File: src/rtl/cia_timer.sv
// CIA 16-bit interval timer: latch, down-counter, underflow pulse
// and PB6/PB7 output, all state advanced on the phi2_dn enable.
module cia_timer #(
    parameter logic [3:0] ADDR_LO = 4'h4
) (
    input  logic       clk,
    input  logic       res_n,
    input  logic       phi2_dn,
    input  logic       we,
    input  logic [3:0] addr,
    input  logic [7:0] data,
    input  logic       ctrl_start,
    input  logic       ctrl_count,
    input  logic       ctrl_force_ld,
    input  logic [1:0] ctrl_outmode,
    output logic [7:0] rdata,
    output logic       timer_int,
    output logic       pb_out,
    output logic       pb_oe
);

    localparam logic [3:0] ADDR_HI = ADDR_LO + 4'd1;

    logic [15:0] latch_q, latch_d;
    logic [15:0] cnt_q, cnt_d;
    logic        int_q, int_d;
    logic        pb_q, pb_d;
    logic        start_prev_q, start_prev_d;

    logic wr_lo, wr_hi, underflow, load, start_rise;

    assign wr_lo      = we && (addr == ADDR_LO);
    assign wr_hi      = we && (addr == ADDR_HI);
    assign underflow  = ctrl_count && (cnt_q == 16'h0000);
    assign load       = ctrl_force_ld || underflow || (wr_hi && !ctrl_start);
    assign start_rise = ctrl_start && !start_prev_q;

    always_comb begin
        latch_d      = latch_q;
        cnt_d        = cnt_q;
        int_d        = int_q;
        pb_d         = pb_q;
        start_prev_d = start_prev_q;
        if (phi2_dn) begin
            if (wr_lo) latch_d[7:0]  = data;
            if (wr_hi) latch_d[15:8] = data;
            if (load)
                cnt_d = latch_d;
            else if (ctrl_count)
                cnt_d = cnt_q - 16'd1;
            int_d = underflow;
            // start edge forces the toggle output high, even over an underflow
            if (start_rise)
                pb_d = 1'b1;
            else if (underflow)
                pb_d = !pb_q;
            start_prev_d = ctrl_start;
        end
    end

    always_ff @(posedge clk or negedge res_n) begin
        if (!res_n) begin
            latch_q      <= 16'hFFFF;
            cnt_q        <= 16'hFFFF;
            int_q        <= 1'b0;
            pb_q         <= 1'b0;
            start_prev_q <= 1'b0;
        end else begin
            latch_q      <= latch_d;
            cnt_q        <= cnt_d;
            int_q        <= int_d;
            pb_q         <= pb_d;
            start_prev_q <= start_prev_d;
        end
    end

    always_comb begin
        rdata = 8'h00;
        if (addr == ADDR_LO)
            rdata = cnt_q[7:0];
        else if (addr == ADDR_HI)
            rdata = cnt_q[15:8];
    end

    assign timer_int = int_q;
    assign pb_out    = ctrl_outmode[1] ? pb_q : int_q;
    assign pb_oe     = ctrl_outmode[0];

endmodule

File: config.mk
export PLATFORM = asap7
export DESIGN_NAME = cia_timer
export DESIGN_NICKNAME = d
export VERILOG_FILES = /design/src/rtl/cia_timer.sv
export SDC_FILE = /design/constraint.sdc
export NUM_CORES = 1
export LEC_CHECK = 0
export BUFFER_PORTS_ARGS = -buffer_cell BUFx4_ASAP7_75t_R
export CORE_UTILIZATION = 65
export CORNER = TC
export CTS_BUF_LIST = BUFx8_ASAP7_75t_R
export CTS_CLUSTER_SIZE = 28
export DETAILED_ROUTE_END_ITERATION = 12
export PLACE_DENSITY_LB_ADDON = 0.12
export SLEW_MARGIN = 20
export SYNTH_ARGS = -nofsm -noshare
export SYNTH_HDL_FRONTEND = slang
export SYNTH_SLANG_ARGS = --single-unit
File: constraint.sdc
# times in ps, capacitances in fF
create_clock -name clk -period 880 [get_ports clk]
set_input_delay 44 -clock clk [delete_from_list [all_inputs] [get_ports clk]]
set_output_delay 44 -clock clk [all_outputs]
set_load 5 [all_outputs]
## After elaboration in Yosys (flattened, before gate mapping)

Cells that the tools add are included.

- Logic and storage cells: 32
- Flip-flop bits (word level): 35

- Add/subtract/negate cells: 1
- Reduce and logical (&&, ||, !) cells: 15
- Mux-type cells: 9
- Equal/unequal tests: 2

Operators by type and width:

| cell | count |
|---|---|
| 16-bit 2-to-1 mux | 2 |
| 8-bit 2-to-1 mux | 4 |
| 16-bit logical NOT | 1 |
| 16-bit by 1-bit subtractor with 16-bit output (second input constant) | 1 |
| 4-bit by 3-bit equality test with 1-bit output (second input constant) | 2 |
| 1-bit logical AND | 5 |
| 2-bit AND reduction | 2 |
| 2-bit nonzero test | 2 |
| 1-bit logical NOT | 3 |
| 1-bit 2-to-1 mux | 3 |
| 1-bit logical OR | 2 |

## Logic depth before layout (Yosys ltp)

- Word-level depth: 6
- Gate-level depth with buffers: 8
- Mapped depth without buffers: 6

## Worst setup path before layout

OpenSTA, ideal clock, no wires.

- Path type: flip-flop to flip-flop
- From: reg cnt_q[12]
- To: reg cnt_q[11]
- Stages on the path, launching flop included: 8
- Slack: 545.9 ps
- Path buffers: 1
- Library setup time: 27.6 ps
- Arrival: 306.5 ps
- Period minus slack after synthesis: 334.1 ps
- Cells stage by stage: DFFASRHQNx1 AND5x2 AND4x2 AOI221x1 BUFx6f AND3x1 AO21x1 AOI22x1

- Cells in the longest elaborated chain, start to end: 6
- Elaborated cells between the ends (all ways): 7

RTL lines:

| element | RTL line | source |
|---|---|---|
| from (decl) | 25 | `logic [15:0] cnt_q, cnt_d;` |
| from (signal assigned) | 70 | `cnt_q <= cnt_d;` |
| 16-bit logical NOT * | 34 | `assign underflow = ctrl_count && (cnt_q == 16'h0000);` |
| 1-bit logical AND * | 34 |  |
| 1-bit logical OR * (2 in series) | 35 | `assign load = ctrl_force_ld \|\| underflow \|\| (wr_hi && !ctrl_start);` |
| 2-bit nonzero test (no line) | n/a |  |
| 2-bit AND reduction (no line) | n/a |  |

Mark *: on every way between the ends. The rest lies on a longest branch, timed or not.
A chain may end at the register's enable or synchronous reset.

## Worst setup path after layout

- From: reg cnt_q[4]
- To: reg cnt_q[14]

- Cells in the longest elaborated chain, start to end: 6
- Elaborated cells between the ends (all ways): 9

RTL lines:

| element |
|---|
| branches (longest 6 deep; another with 16-bit by 1-bit subtractor with 16-bit output) |

Parallel ways; which one is timed is not known. The select of a mux whose other input is x is not followed.

==> Flow_metrics.wiki <==
{| class="wikitable"
! Metric !! Value
|-
| Type of the worst min-delay path || input pin to async pin
|-
| Maximum number of pins on one net before global-route repair || 36
|-
| Overall die width || 9.28 µm
|-
| Seq/Total Area, Yosys || 38.5%
|-
| Routability congestion estimate || 0.544
|-
| Max Freq || 2340 MHz
|-
| Mean instance size in the synthesized netlist || 0.135 µm²
|-
| Routed length on M2 || 241 µm
|-
| Cell area power density || 3840 nW/µm²
|-
| IO Count || 32
|-
| Num CTS Buffers || 5
|-
| Count of state elements after synthesis || 35
|-
| Worst vdd ir || 1.02 mV
|-
| CTS tree || done
|-
| Finish-stage setup viols || 0
|-
| Type of the worst setup path || flip-flop to flip-flop
|-
| Static Leakage || 30.9 nW
|-
| Number of remaining DRC errors || 0
|-
| Worst hold slack || 20.4 ps
|-
| Via count || 2532
|-
| Setup slack of the worst register-to-register path || 452 ps
|-
| Area of the die || 86.2 µm²
|-
| Final net count || 326
|-
| Relative contribution of the clock network to total power || 28.1%
|-
| Number of warnings issued by yosys || 1
|-
| Mapped Area || 34.5 µm²
|-
| FF-to-FF Start || cnt_q[4]
|-
| Arrival time of the worst setup path || 459 ps
|-
| Total net switching power || 0.0499 mW
|-
| Clock sink total || 35
|-
| Startpoint kind of the worst setup timing path || flip-flop
|-
| Reported max-cap violation count || 0
|-
| Slew at the pin with the worst max-slew slack || 198 ps
|-
| Switching fraction of total power || 32.5%
|-
| Crit-path max FO || 19
|-
| Post-DR wirelength/cell || 1.83 µm
|-
| Routed length on M4 || 83 µm
|-
| Maximum number of buffers from clock root to sink || 2
|-
| Postcts setup bufs || 0
|-
| Capturing element type of the critical path || flip-flop
|-
| Count of cells along the worst register-to-register path || 6
|-
| First-pass iteration count of the detailed router || 4
|-
| Synth area leader || DFFASRHQNx1_ASAP7_75t_R
|-
| Number of instances in the synthesized netlist || 255
|-
| Count of standard-cell rows || 26
|-
| RSZ-0062 raised after global routing || false
|-
| Largest cells by area after synthesis || DFFASRHQNx1_ASAP7_75t_R 38%, AO21x1_ASAP7_75t_R 7.4%, AOI21x1_ASAP7_75t_R 5.7%
|-
| Clock H-tree levels || 2
|-
| Combinational fraction of design power || 26.3%
|-
| Final global-route overflow total || 0
|-
| Initial Utilization || 67.9%
|-
| Fin Clk Skew || 3.18 ps
|-
| End of the worst register-to-register path || cnt_q[14]
|-
| Setup tns final || 0 ps
|-
| Overall global routing resource usage || 9.51%
|-
| Drt first-iter violations || 35
|-
| Status || finished, final reports clean
|-
| Worst slew slack as a fraction of its limit || 38.2%
|-
| Count of different cell masters after synthesis || 27
|-
| Vias per inst || 7.07
|-
| Clock Latency Late Sink || 48 ps
|-
| Wire length of the first global-routing pass || 1080 µm
|-
| Required time worst endpoint || 911 ps
|-
| Final Max Slew Viols || 0
|-
| Final count of hold timing violations || 0
|-
| Proportion of netlist area held by the largest area contributor || 38.5%
|-
| Buffers added on ports || 29
|-
| Clock edge transition at the registers on the reported setup and hold paths || 15 ps
|-
| Internal power component || 0.104 mW
|-
| Antenna cells || 0
|-
| Root buf cell || BUFx8_ASAP7_75t_R
|-
| M3 routed wirelength || 313 µm
|-
| Via count of the first global-routing pass || 2231
|-
| Layout overhead on the synthesized area || 16.1%
|-
| Total length of routed wires || 655 µm
|-
| Floorplan die height || 9.28 µm
|-
| Half-perimeter wire length after detailed placement || 465 µm
|-
| Share of layout cells above drive strength 1 || 24.8%
|-
| Placeable core region || 50.8 µm²
|-
| Residual antenna-violating net count after detailed routing || 0
|-
| Power share of the sequential group || 45.6%
|-
| Final cycle utilization of the critical path || 48.6%
|-
| Min Tclk post-route || 428 ps
|-
| Count of cells resized by post-cts repair || 0
|-
| Count of hold buffers inserted by post-cts repair || 0
|}
final cells by class:
type                    count  area (µm²)
fillers                   240        10.7
tie cells                  35        1.53
flip-flops and latches     35        13.3
well taps                  52        1.52
repair buffers             29        2.96
clock inverters             1      0.0437
clock buffers               7        1.22
multi-input cells         176        18.5
inverters                  23        1.01
power by group through the flow:
stage	logic [mW]	registers, mW	clock network, mW
2_1_floorplan	0.0361	0.0674	0
3_3_place_gp	0.0395	0.0708	0
3_5_place_dp	0.0400	0.0710	0
4_1_cts	0.0401	0.0701	0.0434
5_1_grt	0.0421	0.0709	0.0452
6_report	0.0404	0.0702	0.0432
sequential cells by signal (all words and copies together), names as in the netlist:
signal	cells
cnt_q	16
start_prev_q	1
latch_q	16
timer_int	1
pb_q	1
layout by cell type, fill, tap and decap left out:
| master | synthesis | routed |
|---|---|---|
| AND2x2_ASAP7_75t_R | 18 | 18 |
| NOR2x1_ASAP7_75t_R | 9 | 9 |
| AO21x1_ASAP7_75t_R | 29 | 29 |
| AOI21x1_ASAP7_75t_R | 17 | 17 |
| AND4x1_ASAP7_75t_R | 6 | 6 |
| OR3x1_ASAP7_75t_R | 7 | 7 |
| AOI221x1_ASAP7_75t_R | 1 | 1 |
| OR4x1_ASAP7_75t_R | 2 | 2 |
| OA211x2_ASAP7_75t_R | 2 | 2 |
| AOI22x1_ASAP7_75t_R | 11 | 11 |
| AND3x1_ASAP7_75t_R | 15 | 15 |
| AND5x1_ASAP7_75t_R | 1 | 1 |
| INVx1_ASAP7_75t_R | 23 | 24 |
| AO221x1_ASAP7_75t_R | 1 | 1 |
| AOI211x1_ASAP7_75t_R | 1 | 1 |
| DFFASRHQNx1_ASAP7_75t_R | 35 | 35 |
| OAI22x1_ASAP7_75t_R | 9 | 9 |
| OA21x2_ASAP7_75t_R | 17 | 17 |
| BUFx8_ASAP7_75t_R | 0 | 7 |
| TIEHIx1_ASAP7_75t_R | 1 | 35 |
| AND5x2_ASAP7_75t_R | 2 | 2 |
| OAI21x1_ASAP7_75t_R | 9 | 9 |
| OR5x1_ASAP7_75t_R | 1 | 1 |
| BUFx4_ASAP7_75t_R | 0 | 29 |
| AND4x2_ASAP7_75t_R | 1 | 1 |
| NAND2x1_ASAP7_75t_R | 17 | 17 |
worst max-delay path, cell delays in order (launching register included):
cell and delay, ps:
DFFASRHQNx1_ASAP7_75t_R 83, AND5x1_ASAP7_75t_R 51, AND3x1_ASAP7_75t_R 60, AOI221x1_ASAP7_75t_R 113
NAND2x1_ASAP7_75t_R 50, OR3x1_ASAP7_75t_R 24, OA211x2_ASAP7_75t_R 26
how the worst max path moves through the flow:
stage | startpoint | end | slack, ps
final | cnt_q[4] | cnt_q[14] | 452
after detailed placement | cnt_q[4] | cnt_q[14] | 460
after CTS | cnt_q[4] | cnt_q[14] | 455
after global routing | cnt_q[4] | cnt_q[14] | 437
after global placement | cnt_q[4] | cnt_q[14] | 468
after floorplan | cnt_q[12] | cnt_q[11] | 546
cell families (layout without fill, tap and decap cells):
kind of cell / after synthesis / in the layout / synth area share, %
DFF: 35 / 35 / 38.5
other: 1 / 35 / 0.127
and+or+nand+nor: 79 / 79 / 21.8
AOI/OAI and AO/OA: 97 / 97 / 31.8
buffers and inverters: 43 / 60 / 7.78
synthesized netlist by cell type:
| master | instances |
|---|---|
| OA211x2_ASAP7_75t_R | 2 |
| OR5x1_ASAP7_75t_R | 1 |
| AO21x1_ASAP7_75t_R | 29 |
| DFFASRHQNx1_ASAP7_75t_R | 35 |
| OA21x2_ASAP7_75t_R | 17 |
| AOI211x1_ASAP7_75t_R | 1 |
| AO221x1_ASAP7_75t_R | 1 |
| AND4x1_ASAP7_75t_R | 6 |
| TIEHIx1_ASAP7_75t_R | 1 |
| INVx1_ASAP7_75t_R | 23 |
| AND5x2_ASAP7_75t_R | 2 |
| BUFx6f_ASAP7_75t_R | 2 |
| NOR2x1_ASAP7_75t_R | 9 |
| BUFx2_ASAP7_75t_R | 13 |
| AOI221x1_ASAP7_75t_R | 1 |
| AOI21x1_ASAP7_75t_R | 17 |
| AOI22x1_ASAP7_75t_R | 11 |
| NAND2x1_ASAP7_75t_R | 17 |
| AND3x1_ASAP7_75t_R | 15 |
| BUFx3_ASAP7_75t_R | 5 |
| OR3x1_ASAP7_75t_R | 7 |
| AND5x1_ASAP7_75t_R | 1 |
| OAI21x1_ASAP7_75t_R | 9 |
| OR4x1_ASAP7_75t_R | 2 |
| AND2x2_ASAP7_75t_R | 18 |
| OAI22x1_ASAP7_75t_R | 9 |
| AND4x2_ASAP7_75t_R | 1 |
metrics by stage:
stage / total power [mW] / setup WS, ps / cell area (µm²) / cells / util [%]
2_1_floorplan: 0.103 / 546 / 36.0 / 289 / -
3_3_place_gp: 0.110 / 468 / 38.8 / 350 / 76.3
3_5_place_dp: 0.111 / 460 / 38.8 / 350 / 76.3
4_1_cts: 0.154 / 455 / 40.1 / 358 / 78.8
5_1_grt: 0.158 / 437 / 40.1 / 358 / 78.8
6_report: 0.154 / 452 / 40.1 / 358 / 78.8
layer usage:
| metal | GRT usage, % | share of wire (%) | vias up |
|---|---|---|---|
| M1 | - | - | 961 |
| M2 | 24.5 | 37 | 1361 |
| M3 | 17.2 | 48 | 191 |
| M4 | 2.79 | 13 | 19 |
| M5 | 2.27 | 2.4 | 0 |
| M6 | 0 | 0 | 0 |
| M7 | 0 | 0 | - |
No activity file was read; power rests on OpenSTA's default activity.
